[config.mk]
export PLATFORM = ihp-sg13g2
export DESIGN_NAME = fft_sdf_stage_ctrl
export DESIGN_NICKNAME = d
export VERILOG_FILES = /design/src/rtl/fft_pkg.sv /design/src/rtl/fft_pos_cnt.sv /design/src/rtl/fft_sdf_stage_ctrl.sv
export SDC_FILE = /design/constraint.sdc
export NUM_CORES = 1
export LEC_CHECK = 0
export BUFFER_PORTS_ARGS = -buffer_cell sg13g2_buf_2
export CAP_MARGIN = 0
export CORE_ASPECT_RATIO = 2
export CORE_MARGIN = 24
export CORE_UTILIZATION = 46
export DETAILED_ROUTE_END_ITERATION = 8
export GPL_ROUTABILITY_DRIVEN = 1
export PLACE_DENSITY = 0.86
export SLEW_MARGIN = 20
export SYNTH_ARGS = -nofsm -noshare
export SYNTH_HDL_FRONTEND = slang
export SYNTH_HIERARCHICAL = 1
export SYNTH_SLANG_ARGS = --single-unit
[constraint.sdc]
create_clock -name clk -period 1.2 [get_ports clk]
set_clock_uncertainty 0.1 [all_clocks]
set_input_delay 0.12 -clock clk [delete_from_list [all_inputs] [get_ports clk]]
set_output_delay 0.12 -clock clk [all_outputs]
set_load 0.005 [all_outputs]
[src/rtl/fft_pkg.sv]
// ---------------------------------------------------------------------------
// fft_pkg
//   Shared types and elaboration-time helpers for the radix-2 SDF stage
//   controller.
//   - state_e     : controller state (IDLE, FILL, RUN, DRAIN)
//   - delay_depth : delay-line depth D = 2**(LOG2N-1-STAGE)
//   - tw_width    : width of the twiddle index k of W_N^k (LOG2N-1)
// ---------------------------------------------------------------------------
package fft_pkg;

  typedef enum logic [1:0] {
    IDLE  = 2'd0,
    FILL  = 2'd1,
    RUN   = 2'd2,
    DRAIN = 2'd3
  } state_e;

  function automatic int delay_depth(input int log2n, input int stage);
    return 1 << (log2n - 1 - stage);
  endfunction

  function automatic int tw_width(input int log2n);
    return log2n - 1;
  endfunction

endpackage

[src/rtl/fft_pos_cnt.sv]
// ---------------------------------------------------------------------------
// fft_pos_cnt
//   Wrapping W-bit position counter with synchronous clear and enable.
//   Clear is applied before the increment, so clr=1/en=1 in the same cycle
//   lands on 1 (the current item becomes position 0 and is counted).
// Ports
//   clk    in   clock
//   rst    in   asynchronous, active-high reset
//   en     in   count one item this cycle
//   clr    in   synchronous clear to zero
//   cnt_q  out  current count (wraps 2**W-1 -> 0)
// ---------------------------------------------------------------------------
module fft_pos_cnt #(
  parameter int W = 5
) (
  input  logic         clk,
  input  logic         rst,
  input  logic         en,
  input  logic         clr,
  output logic [W-1:0] cnt_q
);

  logic [W-1:0] cnt_d;

  always_comb begin
    cnt_d = clr ? '0 : cnt_q;
    if (en) begin
      cnt_d = cnt_d + W'(1);
    end
  end

  always_ff @(posedge clk or posedge rst) begin
    if (rst) begin
      cnt_q <= '0;
    end else begin
      cnt_q <= cnt_d;
    end
  end

endmodule

[src/rtl/fft_sdf_stage_ctrl.sv]
// ---------------------------------------------------------------------------
// fft_sdf_stage_ctrl
//   Control unit for one radix-2 SDF DIF butterfly stage of an N-point FFT
//   (N = 2**LOG2N, delay depth D = 2**(LOG2N-1-STAGE)). Tracks the sample
//   position, drives delay-line shift enable, butterfly/bypass select and
//   twiddle index, registers the data path into butterfly port A and flushes
//   the delay line with zero samples when a frame is not followed by another.
//   All outputs are registered (latency 1 from the accepted sample).
// Optional feature: define FFT_SDF_SOF_CHECK_EN to enable start-of-frame
//   checking with a sticky err_o; otherwise sof_i is ignored and err_o is 0.
// Ports
//   clk, rst                  clock, asynchronous active-high reset
//   valid_i, sof_i            input sample valid, start-of-frame marker
//   data_in_r, data_in_i      input sample (signed, DW bits each)
//   valid_o                   stage output valid
//   sr_en                     delay-line shift enable
//   bf_sel                    1 = butterfly phase, 0 = fill/bypass phase
//   tw_idx                    twiddle index k (meaningful when bf_sel=1)
//   data_out_r, data_out_i    registered input sample, zero while flushing
//   frame_done                pulse with the output of sample N-1
//   err_o                     sticky framing error
// ---------------------------------------------------------------------------
module fft_sdf_stage_ctrl
  import fft_pkg::*;
#(
  parameter int LOG2N = 5,
  parameter int STAGE = 0,
  parameter int DW    = 16
) (
  input  logic                 clk,
  input  logic                 rst,
  input  logic                 valid_i,
  input  logic                 sof_i,
  input  logic signed [DW-1:0] data_in_r,
  input  logic signed [DW-1:0] data_in_i,
  output logic                 valid_o,
  output logic                 sr_en,
  output logic                 bf_sel,
  output logic [LOG2N-2:0]     tw_idx,
  output logic signed [DW-1:0] data_out_r,
  output logic signed [DW-1:0] data_out_i,
  output logic                 frame_done,
  output logic                 err_o
);

  localparam int N    = 1 << LOG2N;
  localparam int D    = delay_depth(LOG2N, STAGE);
  localparam int TW_W = tw_width(LOG2N);

  localparam logic [LOG2N-1:0] D_V    = LOG2N'(D);
  localparam logic [LOG2N-1:0] D_LAST = LOG2N'(D - 1);
  localparam logic [LOG2N-1:0] N_LAST = LOG2N'(N - 1);
  localparam logic [LOG2N-1:0] P_MASK = LOG2N'(2 * D - 1);

  state_e                state_q, state_d;
  logic                  valid_q, valid_d;
  logic                  sr_en_q, sr_en_d;
  logic                  bf_sel_q, bf_sel_d;
  logic [TW_W-1:0]       tw_idx_q, tw_idx_d;
  logic signed [DW-1:0]  data_r_q, data_r_d;
  logic signed [DW-1:0]  data_i_q, data_i_d;
  logic                  frame_done_q, frame_done_d;
  logic                  err_q, err_d;

  logic [LOG2N-1:0] cnt_q, dcnt_q;
  logic             cnt_en, cnt_clr, dcnt_en, dcnt_clr;
  logic [LOG2N-1:0] cur_cnt, pos;
  logic             accept, resync, fill_smp;

`ifndef FFT_SDF_SOF_CHECK_EN
  logic sof_unused;
  assign sof_unused = sof_i;
`endif

  fft_pos_cnt #(.W(LOG2N)) u_cnt (
    .clk   (clk),
    .rst   (rst),
    .en    (cnt_en),
    .clr   (cnt_clr),
    .cnt_q (cnt_q)
  );

  fft_pos_cnt #(.W(LOG2N)) u_dcnt (
    .clk   (clk),
    .rst   (rst),
    .en    (dcnt_en),
    .clr   (dcnt_clr),
    .cnt_q (dcnt_q)
  );

  always_comb begin
    // NOTE: every variable gets a default here, so no path can infer a latch.
    state_d      = state_q;
    valid_d      = 1'b0;
    sr_en_d      = 1'b0;
    bf_sel_d     = bf_sel_q;
    tw_idx_d     = tw_idx_q;
    data_r_d     = data_r_q;
    data_i_d     = data_i_q;
    frame_done_d = 1'b0;
    err_d        = err_q;
    cnt_en       = 1'b0;
    cnt_clr      = 1'b0;
    dcnt_en      = 1'b0;
    dcnt_clr     = 1'b0;
    accept       = 1'b0;
    resync       = 1'b0;
    cur_cnt      = cnt_q;
    pos          = '0;
    fill_smp     = 1'b0;

    case (state_q)
      IDLE: begin
        if (valid_i) begin
          accept = 1'b1;
`ifdef FFT_SDF_SOF_CHECK_EN
          if (!sof_i) err_d = 1'b1;
`endif
        end
      end
      FILL, RUN: begin
        if (valid_i) begin
          accept = 1'b1;
`ifdef FFT_SDF_SOF_CHECK_EN
          // Misplaced SOF: restart the frame with this sample as position 0.
          if (sof_i && (cnt_q != '0)) begin
            resync = 1'b1;
            err_d  = 1'b1;
          end
`endif
        end
      end
      DRAIN: begin
        if (valid_i && (dcnt_q == '0)) begin
          // Back-to-back frame: its samples push the old tail out instead.
          accept = 1'b1;
        end else begin
          valid_d  = 1'b1;
          sr_en_d  = 1'b1;
          bf_sel_d = 1'b0;
          tw_idx_d = '0;
          data_r_d = '0;
          data_i_d = '0;
          if (dcnt_q == D_LAST) begin
            dcnt_clr = 1'b1;
            state_d  = IDLE;
          end else begin
            dcnt_en = 1'b1;
          end
`ifdef FFT_SDF_SOF_CHECK_EN
          if (valid_i) err_d = 1'b1;
`endif
        end
      end
      default: state_d = IDLE;
    endcase

    if (accept) begin
      if (resync) cur_cnt = '0;
      cnt_clr  = resync;
      cnt_en   = 1'b1;
      pos      = cur_cnt & P_MASK;
      sr_en_d  = 1'b1;
      data_r_d = data_in_r;
      data_i_d = data_in_i;
      bf_sel_d = (pos >= D_V);
      tw_idx_d = (pos >= D_V) ? TW_W'((pos - D_V) << STAGE) : '0;
      // Samples that only prime the delay line produce no output.
      fill_smp = (state_q == IDLE) || (state_q == FILL) || resync;
      if (fill_smp) begin
        state_d = (cur_cnt == D_LAST) ? RUN : FILL;
      end else begin
        valid_d = 1'b1;
        if (cur_cnt == N_LAST) begin
          frame_done_d = 1'b1;
          state_d      = DRAIN;
        end else begin
          state_d = RUN;
        end
      end
    end
  end

  always_ff @(posedge clk or posedge rst) begin
    if (rst) begin
      // NOTE: the data registers are reset too, so a reset drives every output to 0.
      state_q      <= IDLE;
      valid_q      <= 1'b0;
      sr_en_q      <= 1'b0;
      bf_sel_q     <= 1'b0;
      tw_idx_q     <= '0;
      data_r_q     <= '0;
      data_i_q     <= '0;
      frame_done_q <= 1'b0;
      err_q        <= 1'b0;
    end else begin
      // NOTE: non-blocking assignments keep every flop sampling pre-edge values.
      state_q      <= state_d;
      valid_q      <= valid_d;
      sr_en_q      <= sr_en_d;
      bf_sel_q     <= bf_sel_d;
      tw_idx_q     <= tw_idx_d;
      data_r_q     <= data_r_d;
      data_i_q     <= data_i_d;
      frame_done_q <= frame_done_d;
      err_q        <= err_d;
    end
  end

  assign valid_o    = valid_q;
  assign sr_en      = sr_en_q;
  assign bf_sel     = bf_sel_q;
  assign tw_idx     = tw_idx_q;
  assign data_out_r = data_r_q;
  assign data_out_i = data_i_q;
  assign frame_done = frame_done_q;
  assign err_o      = err_q;

endmodule

== Word level (Yosys, flattened, before mapping) ==
Cells that the tools add are included.
Storage, ports and cells
  bits in registers: 52
  bits in read-only memories: 0
  memory bits (writable): 0
  bits in latches: 0
  memories: 0
Operators by class
  shifts and indexed selects: 0
  div/mod/pow operators: 0
  muxes and demuxes: 39
  bitwise gates (word level): 0
  equality and inequality tests: 7
  reduce and logical (&&, ||, !) cells: 9
  multiply operators: 0
  add/subtract/negate cells: 3
  $lt $le $gt $ge: 1
Operators with widths (count)
  $mux 16: 4
  $mux 1: 21
  $mux 4: 4
  $mux 5: 3
  $mux 2: 6
  $add 5x1->5 const B: 2
  $eq 5x4->1 const B: 2
  $eq 5x5->1 const B: 1
  $ge 5x5->1 const B: 1
  $logic_not 5->1: 1
  $eq 2x2->1 const B: 2
  $reduce_bool 2->1: 2
  $sub 4x1->4 const B: 1
  $reduce_and 3->1: 1
  $reduce_or 3->1: 1
  $eq 2x1->1 const B: 1
  $logic_not 2->1: 1
  $ne 2x2->1 const B: 1
  $pmux 1 s2: 1
  $reduce_and 2->1: 1
  $logic_and 1x1->1: 1
  $logic_or 1x1->1: 1

== Logic depth before layout (Yosys ltp) ==
Gate-level depths: netlist of the first run.
  depth in word-level cells: 7
  gate-level depth with buffers: 7
  mapped depth without buffers: 7

== By module ==
Netlist of the first run, hierarchy kept.
By module, submodules not included
  fft_sdf_stage_ctrl: instances 1, area each 3340.3 um2, cells each 196
  fft_pos_cnt: instances 2, area each 402.8 um2, cells each 21

== Worst setup path after synthesis of the first run ==
No wires, ideal clock.
  path type: register to register
  start: register u_dcnt.cnt_q[1]
  end: register u_dcnt.cnt_q[4]
  stages on the path, launching flop included: 8
  buffers on the path: 0
  required time: 0.976 ns
  setup slack: -0.019 ns
  setup time: 0.124 ns
  clock period less this slack: 1.219 ns
  arrival: 0.995 ns
  cells stage by stage: dfrbpq_1 -> nor4_2 -> and2_1 -> nor2_2 -> and2_1 -> nand4_1 -> or3_1 -> a21oi_1
On the way
  elaborated cells on any way between the ends: 12
  those cells by class: add/sub: 1; eq/ne: 1; mux: 8; reduce/logical: 2
RTL lines
  start, declared: line fft_pos_cnt.sv:20  | output logic [W-1:0] cnt_q
  start signal, assigned: line fft_pos_cnt.sv:36  | cnt_q <= cnt_d;
  $eq 5x4->1 / $logic_not 5->1 (equally long branches): line fft_sdf_stage_ctrl.sv:144, fft_sdf_stage_ctrl.sv:134
  $mux 1 / $logic_and 1x1->1 (equally long branches): line fft_sdf_stage_ctrl.sv:144, fft_sdf_stage_ctrl.sv:134
  $mux 1 (*): line fft_sdf_stage_ctrl.sv:134  | if (valid_i && (dcnt_q == '0)) begin
  $mux 1 (*): line fft_sdf_stage_ctrl.sv:112  | case (state_q)
  named net dcnt_en: line fft_sdf_stage_ctrl.sv:66  | logic cnt_en, cnt_clr, dcnt_en, dcnt_clr;
  $mux 5 (*): line fft_pos_cnt.sv:27  | if (en) begin
  named net u_dcnt.cnt_d[4]: line fft_pos_cnt.sv:23  | logic [W-1:0] cnt_d;
The timed path passes the listed nets; every way through them passes the cells marked *.
A chain may end at the register's enable or synchronous reset.

== Final worst setup path of the first run ==
  start: register u_dcnt.cnt_q[1]
  end: register u_cnt.cnt_q[3]
On the way
  cells in the longest elaborated chain, start to end: 5
Ends and longest elaborated chain
  $logic_not 5->1: line fft_sdf_stage_ctrl.sv:134
  $logic_and 1x1->1: line fft_sdf_stage_ctrl.sv:134
  $mux 1: line fft_sdf_stage_ctrl.sv:134
  $pmux 1 s2: line fft_sdf_stage_ctrl.sv:112
  named net accept: line fft_sdf_stage_ctrl.sv:68  | logic accept, resync, fill_smp;
  $mux 1: line fft_sdf_stage_ctrl.sv:158  | if (accept) begin
  end signal, assigned: line fft_pos_cnt.sv:36
  end, declared: line fft_pos_cnt.sv:20
The timed path passes the listed nets, and every way through them passes these cells.

==> impl_metrics.json, run 1 <==
{
  "hold_slack_ns": 0.0295,
  "synthCells": 238,
  "seqCellArea_um2": 2550,
  "die_h_um": 182,
  "p_leak_uw": 0.217,
  "hold_path_class": "primary input to register",
  "route.metal3.wl_um": 3320,
  "clkLatencyLatePin_ns": 0.23,
  "die_x_um": 115,
  "grt_pass1_wl_um": 14800,
  "post-route-drc-count": 0,
  "nNetsFinal": 424,
  "synth_common_cells": "71 x nand2_1, 52 x dfrbpq_1, 37 x a21oi_1, 14 x inv_1, 12 x o21ai_1",
  "grt_usage": 0.0670,
  "core-area_um2": 8570,
  "tritoncts": "done",
  "yosysWarningCount": 5,
  "grt_max_degree": 9,
  "crit_chain": "nor4_2, a22oi_1, inv_1, nand4_1, buf_1, xnor2_1, nor2_1",
  "drt_wl_total_um": 9900,
  "irDropWorstVdd_v": 0.00589,
  "fmax_mhz": 856,
  "clkTransAtPathRegs_ns": 0.05,
  "synth.area.top_cells": "dfrbpq_1 61%, nand2_1 12%, a21oi_1 8.1%, o21ai_1 2.6%, inv_1 1.8%",
  "clockBufferDepth": 2,
  "dr_wl_metal4_um": 383,
  "fin_crit_sh": 0.974,
  "netlist_area_um2": 4150,
  "fin_crit_ns": 1.17,
  "areaGrowthSynthToFinish_pct": 38.8,
  "path_class": "register to register",
  "vias": 2192,
  "synth_top_area_share": 0.614,
  "syn_area_per_cell_um2": 17.4,
  "grt_pass1_vias": 2088,
  "synth_ff_type": "dfrbpq_1",
  "cts_buffers": 9,
  "end_kind": "register",
  "crit_arrival_ns": 1.18,
  "overflow": 0,
  "cap_violations": 0,
  "antenna_found_initial": 0,
  "port_buffers": 74,
  "n_tap_cell": 0,
  "tns_ns": 0,
  "synth_seq_cells": 52,
  "seq_area_frac_synth": 0.614,
  "yosysTopAreaCell": "dfrbpq_1",
  "hold_viol_final": 0,
  "vias_per_cell": 5.62,
  "gp_congestion": 0.508,
  "powerDensity_nw_per_um2": 667,
  "slew_headroom": 0.914,
  "worst_pin_slew_ns": 0.215,
  "slew_viol_final": 0,
  "worst-endpoint-required_ns": 1.21,
  "synth.most_common_cell": "nand2_1",
  "dr.pass1.iters": 5,
  "htreeDepth": 3,
  "hpwl_um": 7300,
  "setup_viol": 0,
  "wl_per_cell_um": 25.4,
  "multi_input_area_um2": 1410,
  "crit_fanout": 3,
  "rows": 34,
  "final_layout_size_suffix_gt1_frac": 0.262,
  "finalPower_uw": 3840,
  "grt_setup_unrepaired": "true",
  "cpPeakStageDelay_ns": 0.20,
  "start_util": 0.483,
  "cts.sink_count": 52,
  "cts_root_buf": "buf_4",
  "drtIter0Drc": 131,
  "cp_slowest_cell": "dfrbpq_2",
  "run_status": "completed",
  "yosysUniqueCellTypes": 27,
  "die_area_um2": 21000,
  "drv_fanout": 0,
  "start_kind": "register",
  "antenna_cells": 0,
  "ant_nets": 0,
  "wl_metal2_um": 6190,
  "io_pins": 77,
  "fillCellCount": 408
}
layer usage:
metal | GRT usage | part of all wire
Metal2 | 0.205 | 0.62
Metal3 | 0.0754 | 0.33
Metal4 | 0 | 0.039
Metal5 | 0 | 0.0015
area by class of cell:
class / instances / share of cell area
sequential: 52 / 0.443
tie: 6 / 0.00757
timing repair buffer: 145 / 0.263
clock inverter: 4 / 0.00378
multi-input combinational: 159 / 0.245
clock buffer: 9 / 0.0227
inverter: 15 / 0.0145
per-stage QoR:
| step | instances | util | setup WS (ns) | cell area, um^2 |
|---|---|---|---|---|
| floorplan | 243 | - | 0.00214 | 4180 |
| global placement | 344 | 0.588 | 0.0633 | 5040 |
| detailed placement | 344 | 0.588 | 0.0255 | 5040 |
| CTS | 389 | 0.667 | 0.00829 | 5720 |
| global route | 390 | 0.671 | -0.0681 | 5760 |
| finish | 390 | 0.671 | 0.0313 | 5760 |
timing repair:
item | CTS | global route
endpoints found under the hold margin | 32 | 0
setup buffers | 0 | 1
gates resized for setup | 0 | 12
hold buffers | 32 | 0
endpoints found under the setup margin | 0 | 37
critical path, delay by kind of cell, from the launching register on:
kind                      cells  cell delay, ns
AOI/OAI and AO/OA             1            0.12
xor gates and xnor gates      1            0.09
buffers and inverters         2            0.17
DFF                           1            0.20
and+or+nand+nor               3            0.36
cell usage in the layout, fill, tap and decap left out, types with 4 or more instances in the layout:
master and count:
buf_2 82, nand2_1 71, dfrbpq_1 50, a21oi_1 36, dlygate4sd3_1 32, buf_1 29, inv_1 18, o21ai_1 12
buf_4 10, nor2_1 8, tielo 6, nand4_1 4, xnor2_1 4, xor2_1 4
logic make-up (layout without fill, tap and decap cells):
family | Yosys count | count (layout) | share of synthesized area
other | 1 | 6 | 0.00175
XOR/XNOR | 8 | 8 | 0.0280
buffers and inverters | 26 | 173 | 0.0455
AO/OA/AOI/OAI | 51 | 51 | 0.113
multiplexers | 1 | 1 | 0.00481
flip-flops | 52 | 52 | 0.614
AND/OR/NAND/NOR | 99 | 99 | 0.193
sequential cells by signal, indices dropped and copies added, names as in the netlist, 2 cells and up:
name          flops
data_out_i       16
data_out_r       16
u_cnt/cnt_q       5
u_dcnt/cnt_q      5
tw_idx            4
state_q           2
power by group:
group	internal, uW	switching (uW)	total (uW)
clock	287	367	654
sequential	2550	82.0	2640
combinational	285	263	548
worst paths after layout:
kind | start | cells after the start | end | slack, ns
max | u_dcnt/cnt_q[1]$_DFF_PP0_ | 7 | u_cnt/cnt_q[3]$_DFF_PP0_ | 0.03
min | valid_i | 3 | valid_o$_DFF_PP0_ | 0.03
max reg2reg | u_dcnt/cnt_q[1]$_DFF_PP0_ | 7 | u_cnt/cnt_q[3]$_DFF_PP0_ | 0.03
min reg2reg | tw_idx[2]$_DFFE_PP0P_ | 2 | tw_idx[2]$_DFFE_PP0P_ | 0.19
max in group asynchronous | rst | 4 | data_out_r[11]$_DFFE_PP0P_ | 0.53
min in group asynchronous | rst | 2 | u_dcnt/cnt_q[1]$_DFF_PP0_ | 0.11
(Power assumes the default switching activity.)
==> run 2, diff against run 1 <==
--- a/config.mk
+++ b/config.mk
@@ -7,11 +7,12 @@
 export LEC_CHECK = 0
 export BUFFER_PORTS_ARGS = -buffer_cell sg13g2_buf_2
 export CAP_MARGIN = 0
-export CORE_ASPECT_RATIO = 2
+export CORE_ASPECT_RATIO = 1.25
 export CORE_MARGIN = 24
 export CORE_UTILIZATION = 46
 export DETAILED_ROUTE_END_ITERATION = 8
 export GPL_ROUTABILITY_DRIVEN = 1
+export MAX_ROUTING_LAYER = Metal4
 export PLACE_DENSITY = 0.86
 export SLEW_MARGIN = 20
 export SYNTH_ARGS = -nofsm -noshare
==> run 2 against run 1 <==
Against the previous run: the flow now finishes with violations (negative setup slack); sequential power is essentially flat; cell area increased by 0.88%; setup slack lost 0.071 ns; combinational power rose by 5.8%; clock power increased by 4.7%; fmax fell by 5.7%; hold slack gained 0.066 ns; critical path depth fell by 1; critical endpoint is now data_out_r[14]$_DFFE_PP0P_.
==> impl_metrics.json, run 2 (synthesized netlist as in run 1, its figures left out) <==
{
  "worstRegToRegCells": 6,
  "tritoncts": "done",
  "dr.pass1.iters": 4,
  "grt_usage": 0.116,
  "drv_fanout": 0,
  "port_buffers": 74,
  "drt_wl_total_um": 13400,
  "start_util": 0.481,
  "fin_crit_ns": 1.24,
  "p_leak_uw": 0.233,
  "path_class": "register to register",
  "gp_congestion": 0.746,
  "hold_viol_final": 0,
  "violations": "negative setup slack",
  "setup_viol": 4,
  "io_pins": 77,
  "antenna_cells": 0,
  "finalPower_uw": 3910,
  "grt_max_degree": 9,
  "irDropWorstVdd_v": 0.00385,
  "reg2reg_from": "state_q[1]$_DFFE_PP0P_",
  "final_core_util": 0.673,
  "cts_root_buf": "buf_4",
  "vias": 2578,
  "r2r-end": "data_out_r[14]$_DFFE_PP0P_",
  "htreeDepth": 3,
  "fin_crit_sh": 1.03,
  "endpoint": "data_out_r[14]$_DFFE_PP0P_",
  "crit_arrival_ns": 1.24,
  "crit_chain": "a21oi_1, inv_2, buf_1, buf_1, nand2_1, a21oi_1",
  "n_tap_cell": 0,
  "antenna_found_initial": 0,
  "mostFrequentLayoutCells": "88 x buf_2, 70 x nand2_1, 49 x dfrbpq_1, 35 x a21oi_1, 32 x dlygate4sd3_1",
  "nNetsFinal": 427,
  "hpwl_um": 7310,
  "end_kind": "register",
  "worst_pin_slew_ns": 0.236,
  "slew_viol_final": 0,
  "grt_pass1_vias": 2412,
  "crit_fanout": 6,
  "core-area_um2": 8620,
  "areaGrowthSynthToFinish_pct": 40.0,
  "powerDensity_nw_per_um2": 674,
  "overflow": 0,
  "cp-startpoint": "state_q[1]$_DFFE_PP0P_",
  "post-route-drc-count": 0,
  "grt_pass1_wl_um": 18800,
  "setup_slack_ns": -0.0394,
  "dp_cells": 343,
  "vias_per_cell": 6.56,
  "grt_setup_unrepaired": "true",
  "die_h_um": 154,
  "fmax_mhz": 807,
  "die_area_um2": 20500,
  "final_cells": 393,
  "clkTransAtPathRegs_ns": 0.05,
  "final_layout_size_suffix_gt1_frac": 0.285,
  "cap_violations": 0,
  "ant_nets": 0,
  "cp_slowest_cell": "dfrbpq_2",
  "hold_slack_ns": 0.0956,
  "wl_per_cell_um": 34.0,
  "cpPeakStageDelay_ns": 0.23,
  "tns_ns": -0.0797,
  "worst-endpoint-required_ns": 1.21,
  "hold_path_class": "primary input to async pin",
  "run_status": "finished with violations",
  "slew_headroom": 0.906,
  "rows": 27,
  "die_x_um": 133,
  "mostFrequentLayoutCell": "buf_2",
  "reg2reg_setup_slack_ns": -0.04,
  "clkLatencyLatePin_ns": 0.23,
  "clockBufferDepth": 2,
  "cts_buffers": 9,
  "drtIter0Drc": 319,
  "cts.sink_count": 52,
  "start_kind": "register"
}
-- run 2: metal layers --
metal	track usage	vias up	wire, um
Metal4	0.00808	0	1660
Metal1	-	1126	-
Metal2	0.226	1227	6380
Metal3	0.114	225	5320
Metal5	-	-	0
-- run 2: how the worst min path moves through the flow --
stage                                       endpoint  slack (ns)  cells past startpoint
after floorplan           data_out_r[10]$_DFFE_PP0P_        0.13                      2
after global placement         tw_idx[3]$_DFFE_PP0P_        0.17                      2
after detailed placement       tw_idx[1]$_DFFE_PP0P_        0.18                      2
after CTS                      tw_idx[2]$_DFFE_PP0P_        0.07                      2
after global routing           tw_idx[2]$_DFFE_PP0P_        0.10                      2
final                       u_cnt/cnt_q[4]$_DFF_PP0_         0.1                      2
-- run 2: through the flow --
| step | area (um^2) | setup WS (ns) |
|---|---|---|
| 3_3_place_gp | 5050 | 0.0251 |
| 6_report | 5810 | -0.0394 |
| 3_5_place_dp | 5050 | -0.0388 |
| 5_1_grt | 5810 | -0.0851 |
| 4_1_cts | 5740 | -0.00463 |
| 2_1_floorplan | 4180 | 0.00214 |
-- run 2: area by class of cell --
cell class,instances,area [um^2]
clock inverters,4,21.8
multi-input cells,159,1420
flip-flops and latches,52,2550
clock buffers,9,131
fillers,343,2820
inverters,15,83.5
repair buffers,148,1550
tie cells,6,43.5
-- run 2: power by group --
group,internal (uW),switching [uW],total [uW]
Combinational,286,294,580
Sequential,2550,97.0,2650
Clock,287,397,685
-- run 2: worst max-delay path: cells and delay by family (launching register included) --
kind | cells | cell delay, ns
AND/OR/NAND/NOR | 1 | 0.12
AO/OA/AOI/OAI | 2 | 0.25
flip-flops | 1 | 0.23
buffers and inverters | 3 | 0.41
-- run 2: repair_timing --
item	4_1_cts	5_1_grt
setup buffers	2	3
gates resized for setup	1	16
pin swaps	1	4
endpoints found under the hold margin	32	0
endpoints found under the setup margin	4	37
hold buffers	32	0
